--- config.mk ---
export PLATFORM = ihp-sg13g2
export DESIGN_NAME = shifter8_seq_right
export DESIGN_NICKNAME = d
export VERILOG_FILES = /design/src/rtl/shifter8_seq_right.sv
export SDC_FILE = /design/constraint.sdc
export NUM_CORES = 1
export LEC_CHECK = 0
export ABC_AREA = 1
export BUFFER_PORTS_ARGS = -buffer_cell sg13g2_buf_2
export CAP_MARGIN = 20
export CELL_PAD_IN_SITES_DETAIL_PLACEMENT = 0
export CELL_PAD_IN_SITES_GLOBAL_PLACEMENT = 1
export CORE_UTILIZATION = 45
export CTS_CLUSTER_DIAMETER = 200
export CTS_CLUSTER_SIZE = 5
export DETAILED_ROUTE_END_ITERATION = 10
export GPL_TIMING_DRIVEN = 0
export PLACE_DENSITY = 0.93
export SKIP_LAST_GASP = 1
export SYNTH_ARGS = -nofsm -noshare
export SYNTH_HDL_FRONTEND = slang
export SYNTH_SLANG_ARGS = --single-unit
--- constraint.sdc ---
create_clock -name clk -period 1.9 [get_ports clk]
set_input_delay 0.19 -clock clk [delete_from_list [all_inputs] [get_ports clk]]
set_output_delay 0.19 -clock clk [all_outputs]
set_load 0.01 [all_outputs]
--- src/rtl/shifter8_seq_right.sv ---
// Multi-cycle right shifter: captures an operand and shift amount on start,
// shifts one bit per clock (logical or arithmetic), then pulses done.
module shifter8_seq_right #(
   parameter int WIDTH = 8,
   parameter int SHW   = 3
) (
   input  logic             clk,
   input  logic             reset_n,
   input  logic             start,
   input  logic             op,
   input  logic [WIDTH-1:0] d_in,
   input  logic [SHW-1:0]   shamt,
   output logic [WIDTH-1:0] d_out,
   output logic             c_out,
   output logic             busy,
   output logic             done
);

   typedef enum logic [1:0] {
      IDLE  = 2'd0,
      SHIFT = 2'd1,
      DONE  = 2'd2
   } state_t;

   localparam logic [SHW-1:0] CNT_ZERO = {SHW{1'b0}};
   localparam logic [SHW-1:0] CNT_ONE  = {{(SHW-1){1'b0}}, 1'b1};

   state_t           state_r;
   logic [WIDTH-1:0] sh_r;
   logic [SHW-1:0]   cnt_r;
   logic             op_r;
   logic             fill_s;
   logic [WIDTH-1:0] shifted_s;

   // One-position right shift of the working register; ASR replicates the sign bit
   always_comb begin
      fill_s    = op_r & sh_r[WIDTH-1];
      shifted_s = {fill_s, sh_r[WIDTH-1:1]};
   end

   // Control FSM with registered result, carry, busy and done
   always_ff @(posedge clk or negedge reset_n) begin
      if (!reset_n) begin
         state_r <= IDLE;
         sh_r    <= {WIDTH{1'b0}};
         cnt_r   <= CNT_ZERO;
         op_r    <= 1'b0;
         d_out   <= {WIDTH{1'b0}};
         c_out   <= 1'b0;
         busy    <= 1'b0;
         done    <= 1'b0;
      end else begin
         case (state_r)
            IDLE: begin
               done <= 1'b0;
               busy <= 1'b0;
               if (start) begin
                  sh_r  <= d_in;
                  cnt_r <= shamt;
                  op_r  <= op;
                  c_out <= 1'b0;
                  busy  <= 1'b1;
                  // A zero shift skips SHIFT and reports the operand unchanged
                  if (shamt == CNT_ZERO) begin
                     d_out   <= d_in;
                     done    <= 1'b1;
                     state_r <= DONE;
                  end else begin
                     state_r <= SHIFT;
                  end
               end else begin
                  state_r <= IDLE;
               end
            end
            SHIFT: begin
               c_out <= sh_r[0];
               sh_r  <= shifted_s;
               cnt_r <= cnt_r - CNT_ONE;
               busy  <= 1'b1;
               if (cnt_r == CNT_ONE) begin
                  d_out   <= shifted_s;
                  done    <= 1'b1;
                  state_r <= DONE;
               end else begin
                  done    <= 1'b0;
                  state_r <= SHIFT;
               end
            end
            DONE: begin
               done    <= 1'b0;
               busy    <= 1'b0;
               state_r <= IDLE;
            end
            default: begin
               done    <= 1'b0;
               busy    <= 1'b0;
               state_r <= IDLE;
            end
         endcase
      end
   end

endmodule

Yosys cells after proc, flatten, opt, wreduce, memory -nomap -nowiden. Cells that the tools add are included.

Reductions and logical operators: 6. Bitwise operators: 1. Add/sub/neg operators: 1. Equal/unequal tests: 5. Multiplexer cells: 20.

Operators by type and width (number): $mux 8 (4); $pmux 8 s2 (2); $mux 2 (3); $ne 2x2->1 const B (3); $pmux 1 s2 (3); $pmux 3 s2 (1); $mux 1 (5); $pmux 2 s2 (1); $reduce_and 2->1 (2); $reduce_and 4->1 (1); $eq 3x1->1 const B (1); $logic_not 3->1 (1); $mux 3 (1); $sub 3x1->3 const B (1); $eq 2x1->1 const B (1); $logic_not 2->1 (1); $reduce_bool 2->1 (1); $and 1x1->1 (1).

Logic and storage cells: 41. Output and inout bits: 11. Flip-flop bits (word level): 25.

Logic depth before layout (Yosys ltp). Gate-level depths: netlist of the first run.

Word-level depth: 4. Depth in mapped cells: 8. Depth with buffers taken out: 8.

Least setup slack after synthesis of the first run. Ideal clock, no wire load.

Path type: reg-to-reg. From: register, netlist name done. To: register d_out[0]. Period minus slack after synthesis: 0.819 ns. Required time: 1.780 ns. Library setup time: 0.120 ns. Arrival time: 0.699 ns. Setup slack: 1.081 ns. Cell stages (with the launch flop): 9. Cell sequence: dfrbpq_1 -> inv_4 -> nand2_2 -> nor2_2 -> inv_2 -> nand2_2 -> nand2_2 -> nand2_1 -> nand2_1.

RTL lines: end signal: assignment (line 48) `d_out <= {WIDTH{1'b0}};`; end signal: assignment (line 65) `d_out <= d_in;`; end signal: assignment (line 81) `d_out <= shifted_s;`; end: declaration (line 13) `output logic [WIDTH-1:0] d_out,`.

Final worst setup path of the first run.
From: register state_r[0]. To: register sh_r[5].

Longest elaborated chain between the ends: 3.

RTL lines: start: declaration (line 28) `state_t state_r;`; start signal: assignment (line 44) `state_r <= IDLE;`; start signal: assignment (line 67) `state_r <= DONE;`; start signal: assignment (line 69) `state_r <= SHIFT;`; $eq 2x1->1 or $logic_not 2->1 (tied branches) (line 53) `case (state_r)`; $reduce_bool 2->1 (no line) or $ne 2x2->1 (tied branches); $reduce_and 2->1 (no line); end signal: assignment (line 45) `sh_r <= {WIDTH{1'b0}};`; end signal: assignment (line 58) `sh_r <= d_in;`; end signal: assignment (line 77) `sh_r <= shifted_s;`; end: declaration (line 29) `logic [WIDTH-1:0] sh_r;`.

Parallel ways exist; a longest one is shown, timed or not. A chain may end at the register's enable or synchronous reset.

==> results of run 1 <==
==> power by group through the flow <==
stage | clock network, W | logic (W) | registers (W)
4_1_cts | 0.000163 | 0.000623 | 0.00107
6_report | 0.000159 | 0.000617 | 0.00107
3_3_place_gp | 0 | 0.000567 | 0.00108
5_1_grt | 0.000186 | 0.000707 | 0.00108
3_5_place_dp | 0 | 0.000617 | 0.00109
2_1_floorplan | 0 | 0.000375 | 0.00109
==> placed cells by master, fill, tap and decap left out <==
cell      instances
nand2_1          40
buf_2            33
dfrbpq_1         24
o21ai_1          21
inv_1            12
buf_1            12
nand3_1          11
nand2_2           4
nor2_1            4
inv_2             3
nor2_2            2
a21oi_1           2
inv_4             1
nor3_2            1
buf_4             1
a22oi_1           1
mux2_2            1
==> sequential cells by signal, summed over array words and instances (netlist names) <==
| register | count |
|---|---|
| d_out | 8 |
| sh_r | 8 |
| cnt_r | 3 |
| busy | 1 |
| c_out | 1 |
| done | 1 |
| op_r | 1 |
| state_r | 1 |
==> routing by layer <==
metal / track usage / vias up
Metal5: 0 / -
Metal4: 0 / 0
Metal3: 0.07776 / 13
Metal2: 0.1494 / 424
Metal1: - / 522
==> final cells by class <==
| class | instances | area, µm² | share of cell area |
|---|---|---|---|
| clock buffers | 5 | 45.36 | 0.01878 |
| inverters | 16 | 97.98 | 0.04057 |
| plain buffers | 4 | 41.73 | 0.01728 |
| flip-flops and latches | 24 | 1176 | 0.4869 |
| repair buffers | 37 | 313.9 | 0.1300 |
| multi-input cells | 87 | 740.3 | 0.3065 |
==> metrics by stage <==
step             util  cell area, µm²  instances
6_report       0.5592            2415        173
5_1_grt        0.5592            2415        173
4_1_cts        0.5592            2415        173
3_5_place_dp   0.5487            2370        168
3_3_place_gp   0.5286            2283        156
2_1_floorplan       -            2056        131
==> worst max-delay path, delay by kind of cell (launching register included) <==
kind            cells  cell delay [ps]
flops               1              230
compound gates      2              340
buf+inv             4              470
==> worst paths after layout <==
path / startpoint / endpoint / slack [ps] / cells past startpoint
setup / recovery: state_r[0]$_DFF_PN0_ / sh_r[5]$_DFFE_PN0P_ / 730 / 6
hold / removal: op / op_r$_DFFE_PN0P_ / 180 / 2
setup reg to reg: state_r[0]$_DFF_PN0_ / sh_r[5]$_DFFE_PN0P_ / 730 / 6
hold reg to reg: d_out[2]$_DFFE_PN0P_ / d_out[2]$_DFFE_PN0P_ / 300 / 2
max in group asynchronous: reset_n / d_out[0]$_DFFE_PN0P_ / 1320 / 3
min in group asynchronous: reset_n / d_out[5]$_DFFE_PN0P_ / 430 / 3
==> kinds of logic (layout without fill, tap and decap cells) <==
group                  count (synthesis)  in the layout  synth area share
AND/OR/NAND/NOR                       62             62            0.2436
buffers and inverters                 20             62           0.06796
AO/OA/AOI/OAI                         24             24            0.1068
multiplexers                           1              1          0.009709
flip-flops                            24             24            0.5719
==> out/metrics.cfg, run 1 <==
[timing]
final-hold-violation-count = 0
clock_skew_ps = 8.440
drv_fanout = 0
setup_slack_ps = 730.4
relSlewSlack = 0.9033
worst_pin_slew_ps = 242.6
finalCritPeriodShare = 0.6156
grt_setup_unrepaired = no
setup_tns_ps = 0
whs_ps = 178.6
setup_violations = 0
fmax_mhz = 855.0
drv_slew = 0
min_period_ps = 1170

[pwr]
leakage_nw = 126.5
internal_power_w = 0.001293
power.total_w = 0.001846
p_clk_frac = 0.086
ir_worst_vdd_mv = 7.375
power_density_nw_per_um2 = 764.6
p_sw_frac = 0.2998
p_seq_frac = 0.580
combPwrFrac = 0.334
p_sw_w = 0.0005536

[synthesis]
synth_warnings = 1
yosys_register_bits = 24
synth_nets = 146
synth_area_leaders = dfrbpq_1 (57%), nand2_1 (14%), o21ai_1 (9.3%)
yosysMostFrequentCell = nand2_1
seq_area_frac_synth = 0.5719
synth_common_cells = nand2_1 (40), dfrbpq_1 (24), o21ai_1 (21)
postSynthCellCount = 131
synthFlopType = dfrbpq_1
syn_area_um2 = 2056
syn_avg_cell_area_um2 = 15.69
yosysTopAreaCellShare = 0.5719
ys_types = 16
yosysTopAreaCell = dfrbpq_1

[placed_design]
gp_congestion = 0.4510
dp_slack_ps = 732.9
port_buffers = 25
dp_hpwl_um = 2957

[global_route]
grt_pass1_wl_um = 6062
grt_max_degree = 9
grt.overflow.total = 0
track_usage = 0.05432
antenna_found_initial = 0
grt_pass1_vias = 1006

[drt]
drc = 0
highest_layer = Metal4
wl_metal4_um = 81
dr.pass1.iters = 4
wl_metal3_um = 1591
drtIter0Drc = 42
drt-metal2-wl_um = 2103
ant_nets = 0
wl_per_cell_um = 21.83
drt_wl_total_um = 3777
vias_per_cell = 5.543
routed-via-count = 959

[clocking]
post_cts_resized = 0
clk_pin_slew_ps = 70
postCtsHoldBufs = 0
clk_latency_ps = 210
postCtsSetupBuffers = 0
cts_sinks = 24
cts_tree = done
cts_buffers = 5
cts-root-buf = buf_2
cts-htree-levels = 2
cts_buffer_depth = 2

[floorplanning]
row_count = 17
io-pin-count = 26
fp.dieArea_um2 = 10520
start_util = 0.4761
tapCellCount = 0
core_region_area_um2 = 4318
die_y_um = 102.6
die_w_um = 102.6

[finish]
final_nets = 190
n_antenna_cell = 0
drive_gt1_frac = 0.2659
areaGrowthSynthToFinish_pct = 17.48
nFillCells = 263

[setup_path]
startpoint_type = flop
worst_path_largest_cell_delay_ps = 230
crit_arrival_ps = 1250
critical_path.cell_chain = o21ai_1 > inv_2 > buf_1 > buf_4 > buf_1 > o21ai_1
end_kind = flop
crit_path_max_fanout = 8
cp.required_ps = 1980
criticalPathCategory = flop to flop
cp_slowest_cell = dfrbpq_1

[outcome]
status = complete, no violations

[worst_hold_path]
hold_path.class = primary input to flop

[flow_run]
cap_violations = 0

No activity file was read; power rests on OpenSTA's default activity.
==> run 2: changes to the inputs <==
CORE_UTILIZATION = 42   (was 45)
PLACE_DENSITY = 0.88   (was 0.93)
clock period = 1.1 ns   (was 1.9 ns; I/O delays follow)
==> run 2 against run 1 <==
Compared with the run above: combinational power grew 80%; via count rose by 3.5%; non-clock buffer count is 2 higher; largest cell class unchanged.
==> out/metrics.cfg, run 2 (synthesis results as in run 1) <==
[outcome]
status = complete, no violations  ; unchanged

[global_route]
grt.overflow.total = 0  ; unchanged
antenna_found_initial = 0  ; unchanged
grt_pass1_wl_um = 6069  ; was 6062 µm
grt_pass1_vias = 1024  ; was 1006
grt_max_degree = 9  ; unchanged
track_usage = 0.05138  ; was 0.05432

[drt]
drtIter0Drc = 42  ; unchanged
dr.pass1.iters = 4  ; unchanged
drc = 0  ; unchanged
wl_per_cell_um = 21.80  ; was 21.83 µm
ant_nets = 0  ; unchanged
routed-via-count = 993  ; was 959
drt_wl_total_um = 3815  ; was 3777 µm
vias_per_cell = 5.674  ; was 5.543

[pwr]
power.total_w = 0.003322  ; was 0.001846 W
p_sw_frac = 0.2894  ; was 0.2998
ir_worst_vdd_mv = 11.54  ; was 7.375 mV
p_sw_w = 0.0009615  ; was 0.0005536 W
p_clk_frac = 0.105  ; was 0.086
combPwrFrac = 0.336  ; was 0.334
leakage_nw = 149.9  ; was 126.5 nW
internal_power_w = 0.002360  ; was 0.001293 W
p_seq_frac = 0.560  ; was 0.580
power_density_nw_per_um2 = 1342  ; was 764.6 nW/µm²

[timing]
setup_violations = 0  ; unchanged
finalCritPeriodShare = 0.9243  ; was 0.6156
min_period_ps = 1017  ; was 1170 ps
fmax_mhz = 983.6  ; was 855.0 MHz
drv_fanout = 0  ; unchanged
grt_setup_unrepaired = yes  ; was no
drv_slew = 0  ; unchanged
clock_skew_ps = 1.178  ; was 8.440 ps
relSlewSlack = 0.9087  ; was 0.9033
final-hold-violation-count = 0  ; unchanged
worst_pin_slew_ps = 228.8  ; was 242.6 ps
setup_slack_ps = 83.29  ; was 730.4 ps

[finish]
fin_cells = 175  ; was 173
areaGrowthSynthToFinish_pct = 20.39  ; was 17.48%
multiInputGateArea_um2 = 740.3  ; unchanged
finalInstanceArea_um2 = 2475  ; was 2415 µm²
drive_gt1_frac = 0.3029  ; was 0.2659
n_antenna_cell = 0  ; unchanged
final-seq-area_um2 = 1178  ; was 1176 µm²
nFillCells = 294  ; was 263
final_cell_mix = nand2_1 (40), buf_2 (33), dfrbpq_1 (23)  ; was nand2_1 (40), buf_2 (33), dfrbpq_1 (24)
final_nets = 192  ; was 190
layout.cells.most_common = nand2_1  ; unchanged
fin_util = 0.5226  ; was 0.5592
reg_top3 = d_out: 8 flops, sh_r: 8 flops, cnt_r: 3 flops  ; unchanged

[clocking]
cts_tree = done  ; unchanged
cts_buffer_depth = 2  ; unchanged
cts_sinks = 24  ; unchanged
cts-htree-levels = 2  ; unchanged
cts-root-buf = buf_4  ; was buf_2
clk_latency_ps = 190  ; was 210 ps
cts_buffers = 5  ; unchanged
postCtsHoldBufs = 0  ; unchanged
clk_pin_slew_ps = 40  ; was 70 ps

[floorplanning]
io-pin-count = 26  ; unchanged
tapCellCount = 0  ; unchanged
start_util = 0.4341  ; was 0.4761
die_y_um = 105.0  ; was 102.6 µm
die_w_um = 105.0  ; was 102.6 µm
core_region_area_um2 = 4736  ; was 4318 µm²
row_count = 18  ; was 17
fp.dieArea_um2 = 11020  ; was 10520 µm²

[setup_path]
rrSetupSlack_ps = 80  ; was 730 ps
ff2ff_path_depth = 6  ; unchanged
reg2reg_to = sh_r[6]$_DFFE_PN0P_  ; was sh_r[5]$_DFFE_PN0P_
cp-startpoint = state_r[0]$_DFF_PN0_  ; unchanged
startpoint_type = flop  ; unchanged
crit_path_max_fanout = 8  ; unchanged
endpoint = sh_r[6]$_DFFE_PN0P_  ; was sh_r[5]$_DFFE_PN0P_
crit_arrival_ps = 1070  ; was 1250 ps
criticalPathCategory = flop to flop  ; unchanged
timing.rr.start = state_r[0]$_DFF_PN0_  ; unchanged
cp.required_ps = 1160  ; was 1980 ps
end_kind = flop  ; unchanged

[flow_run]
cap_violations = 0  ; unchanged

[placed_design]
placed_area_um2 = 2362  ; was 2370 µm²
gp_congestion = 0.4735  ; was 0.4510
placedCellCount = 167  ; was 168
port_buffers = 25  ; unchanged
dp_slack_ps = -38.02  ; was 732.9 ps
dp_hpwl_um = 3010  ; was 2957 µm

[worst_hold_path]
hold_depth = 2  ; unchanged
hold_path.class = primary input to flop  ; unchanged

-- run 2: routing by layer --
metal	vias to the layer above	global-route usage	wire length [µm]
Metal1	529	-	-
Metal2	445	0.1403	2197
Metal3	19	0.07315	1523
Metal4	0	0.0008937	94
Metal5	-	0	0
-- run 2: power groups by stage --
stage	logic, W	registers [W]	clock network (W)
detailed placement	0.00106	0.00188	0
finish	0.00111	0.00186	0.000347
global placement	0.000980	0.00187	0
global route	0.00127	0.00188	0.000387
floorplan	0.000648	0.00189	0
CTS	0.00108	0.00186	0.000354
-- run 2: worst max-delay path, stage by stage (launching register included) --
cell      delay (ps)
dfrbpq_1         220
o21ai_1          170
inv_2             60
buf_2            120
buf_4             90
buf_2            120
o21ai_1          110
-- run 2: worst min path at each step --
stage | start | to | slack [ps]
floorplan | reset_n | busy$_DFF_PN0_ | 210
global placement | d_out[6]$_DFFE_PN0P_ | d_out[6]$_DFFE_PN0P_ | 280
detailed placement | d_out[6]$_DFFE_PN0P_ | d_out[6]$_DFFE_PN0P_ | 280
CTS | op | op_r$_DFFE_PN0P_ | 120
global route | op | op_r$_DFFE_PN0P_ | 110
finish | op | op_r$_DFFE_PN0P_ | 120
-- run 2: metrics by stage --
stage | setup TNS (ps) | hold WS, ps
2_1_floorplan | 0 | 207.0
3_3_place_gp | 0 | 279.3
3_5_place_dp | -196.8 | 278.8
4_1_cts | 0 | 115.1
5_1_grt | -20.18 | 108.4
6_report | 0 | 119.0
-- run 2: layout make-up --
cell class                      count  share of cell area
Inverter                           16             0.03959
Buffer                              4             0.01686
Multi-Input combinational cell     87              0.2991
Timing Repair Buffer               39              0.1393
Sequential cell                    24              0.4758
Clock buffer                        5             0.02933
-- run 2: timing repair --
item                                    4_1_cts  5_1_grt
gates resized for setup                       1        7
setup buffers                                 1        2
pin swaps                                     1        3
endpoints found under the setup margin       14       17
==> run 3: changes to the inputs <==
CORE_MARGIN = 18   (was not set)
REMOVE_ABC_BUFFERS = 1   (was not set)
==> run 3 against run 2 <==
Compared with the run above: cell area down 1.0%; total power is 1.2% lower; combinational power decreased by 4%; via count down 1.3%; clock power is essentially flat; worst hold slack better by 3.3 ps; critical path type unchanged.
==> out/metrics.cfg, run 3 (synthesis results as in run 1) <==
[outcome]
status = complete, no violations  ; unchanged

[clocking]
cts-htree-levels = 2  ; unchanged
postCtsHoldBufs = 0  ; unchanged
clk_latency_ps = 190  ; about the same
cts_sinks = 24  ; unchanged
cts_buffers = 5  ; unchanged
clk_pin_slew_ps = 40  ; about the same
cts_tree = done  ; unchanged
cts-root-buf = buf_4  ; unchanged
cts_buffer_depth = 2  ; unchanged

[setup_path]
crit_path_max_fanout = 8  ; unchanged
startpoint_type = flop  ; unchanged
crit_arrival_ps = 1080  ; was 1070 ps
cp_slowest_cell = dfrbpq_1  ; unchanged
end_kind = flop  ; unchanged
crit_top_cell = nand2_2
worst_path_largest_cell_delay_ps = 220  ; about the same
criticalPathCategory = flop to flop  ; unchanged
cp_top_family = simple AND/OR/NAND/NOR gates  ; was buffers and inverters
crit_buf_inv = 4  ; unchanged
cp.required_ps = 1170  ; was 1160 ps
critical_path.cell_chain = inv_4 > nand2_2 > nor2_2 > inv_2 > nand2_2 > buf_2 > nand2_2 > buf_4 > nand2_1 > nand2_1  ; was o21ai_1 > inv_2 > buf_2 > buf_4 > buf_2 > o21ai_1

[global_route]
grt_pass1_vias = 1052  ; was 1024
track_usage = 0.05029  ; was 0.05138
grt.overflow.total = 0  ; unchanged
antenna_found_initial = 0  ; unchanged
grt_pass1_wl_um = 6076  ; was 6069 µm
grt_max_degree = 9  ; unchanged

[placed_design]
placedCellCount = 166  ; was 167
dp_slack_ps = -54.13  ; was -38.02 ps
dp_hpwl_um = 2892  ; was 3010 µm
gp_congestion = 0.4786  ; was 0.4735
placed_area_um2 = 2342  ; was 2362 µm²
port_buffers = 25  ; unchanged

[timing]
min_period_ps = 1012  ; was 1017 ps
relSlewSlack = 0.9027  ; was 0.9087
setup_slack_ps = 87.92  ; was 83.29 ps
worst_pin_slew_ps = 243.9  ; was 228.8 ps
fmax_mhz = 988.1  ; was 983.6 MHz
whs_ps = 122.2  ; was 119.0 ps
finalCritPeriodShare = 0.9201  ; was 0.9243
clock_skew_ps = 5.480  ; was 1.178 ps
final-hold-violation-count = 0  ; unchanged
grt_setup_unrepaired = yes  ; unchanged
drv_slew = 0  ; unchanged
drv_fanout = 0  ; unchanged
setup_violations = 0  ; unchanged

[drt]
wl_metal3_um = 1648  ; was 1523 µm
drtIter0Drc = 40  ; was 42
routed-via-count = 980  ; was 993
drc = 0  ; unchanged
dr.pass1.iters = 4  ; unchanged
drt_wl_total_um = 3743  ; was 3815 µm
wl_per_cell_um = 21.76  ; was 21.80 µm
vias_per_cell = 5.698  ; was 5.674
wl_metal4_um = 132  ; was 94 µm
drt-metal2-wl_um = 1955  ; was 2197 µm
ant_nets = 0  ; unchanged

[floorplanning]
start_util = 0.4341  ; unchanged
io-pin-count = 26  ; unchanged
core_region_area_um2 = 4736  ; unchanged
die_w_um = 106.0  ; was 105.0 µm
row_count = 18  ; unchanged
die_y_um = 106.0  ; was 105.0 µm
tapCellCount = 0  ; unchanged
fp.dieArea_um2 = 11230  ; was 11020 µm²

[finish]
fin_cells = 172  ; was 175
n_antenna_cell = 0  ; unchanged
areaGrowthSynthToFinish_pct = 19.15  ; was 20.39%
final_nets = 189  ; was 192
drive_gt1_frac = 0.2791  ; was 0.3029
final_cell_mix = nand2_1 (40), buf_2 (27), dfrbpq_1 (23)  ; was nand2_1 (40), buf_2 (33), dfrbpq_1 (23)
finalInstanceArea_um2 = 2449  ; was 2475 µm²
reg_top3 = d_out: 8 flops, sh_r: 8 flops, cnt_r: 3 flops  ; unchanged
layout.cells.most_common = nand2_1  ; unchanged

[pwr]
ir_worst_vdd_mv = 11.60  ; was 11.54 mV
power.total_w = 0.003283  ; was 0.003322 W
power_density_nw_per_um2 = 1341  ; was 1342 nW/µm²
leakage_nw = 154.0  ; was 149.9 nW

[worst_hold_path]
hold_path.class = primary input to flop  ; unchanged

[flow_run]
cap_violations = 0  ; unchanged

[run 3: path summary, 6_finish.rpt]
kind	to	slack [ps]	cells after the start	startpoint
setup / recovery	d_out[1]$_DFFE_PN0P_	90	10	done$_DFF_PN0_
hold / removal	op_r$_DFFE_PN0P_	120	2	op
setup reg to reg	d_out[1]$_DFFE_PN0P_	90	10	done$_DFF_PN0_
hold reg to reg	d_out[6]$_DFFE_PN0P_	290	2	d_out[6]$_DFFE_PN0P_
max in group asynchronous	d_out[5]$_DFFE_PN0P_	600	3	reset_n
min in group asynchronous	state_r[0]$_DFF_PN0_	350	3	reset_n
[run 3: repair_timing]
| action | 4_1_cts | 5_1_grt |
|---|---|---|
| setup buffers | 0 | 2 |
| pin swaps | 0 | 2 |
| endpoints found under the setup margin | 8 | 16 |
| gates resized for setup | 2 | 7 |
[run 3: worst register-to-register path: cells and delay by family, from the launching register on]
family,cells,stage delay [ps]
buffers and inverters,4,320
AND/OR/NAND/NOR,6,360
flip-flops,1,220
[run 3: power by group]
group          internal (W)  switching (W)
logic              0.000423       0.000648
clock network      0.000168       0.000181
registers           0.00174       0.000121
[run 3: metal layers]
metal | vias up | track usage | part of all wire
Metal1 | 521 | - | -
Metal2 | 424 | 0.1246 | 0.52
Metal3 | 32 | 0.08177 | 0.44
Metal4 | 3 | 0 | 0.035
Metal5 | - | 0 | 0.0016
[run 3: layout make-up]
| cell class | instances | area (µm²) |
|---|---|---|
| fillers | 280 | 2286 |
| repair buffers | 40 | 361.1 |
| clock buffers | 5 | 72.58 |
| inverters | 16 | 97.98 |
| multi-input cells | 87 | 740.3 |
| flip-flops and latches | 24 | 1178 |
[run 3: stage by stage]
step	setup TNS (ps)	utilization
after floorplan	0	-
after global placement	-837.5	0.4732
after detailed placement	-305.3	0.4946
after CTS	0	0.5107
after global routing	-4.056	0.5172
final	0	0.5172
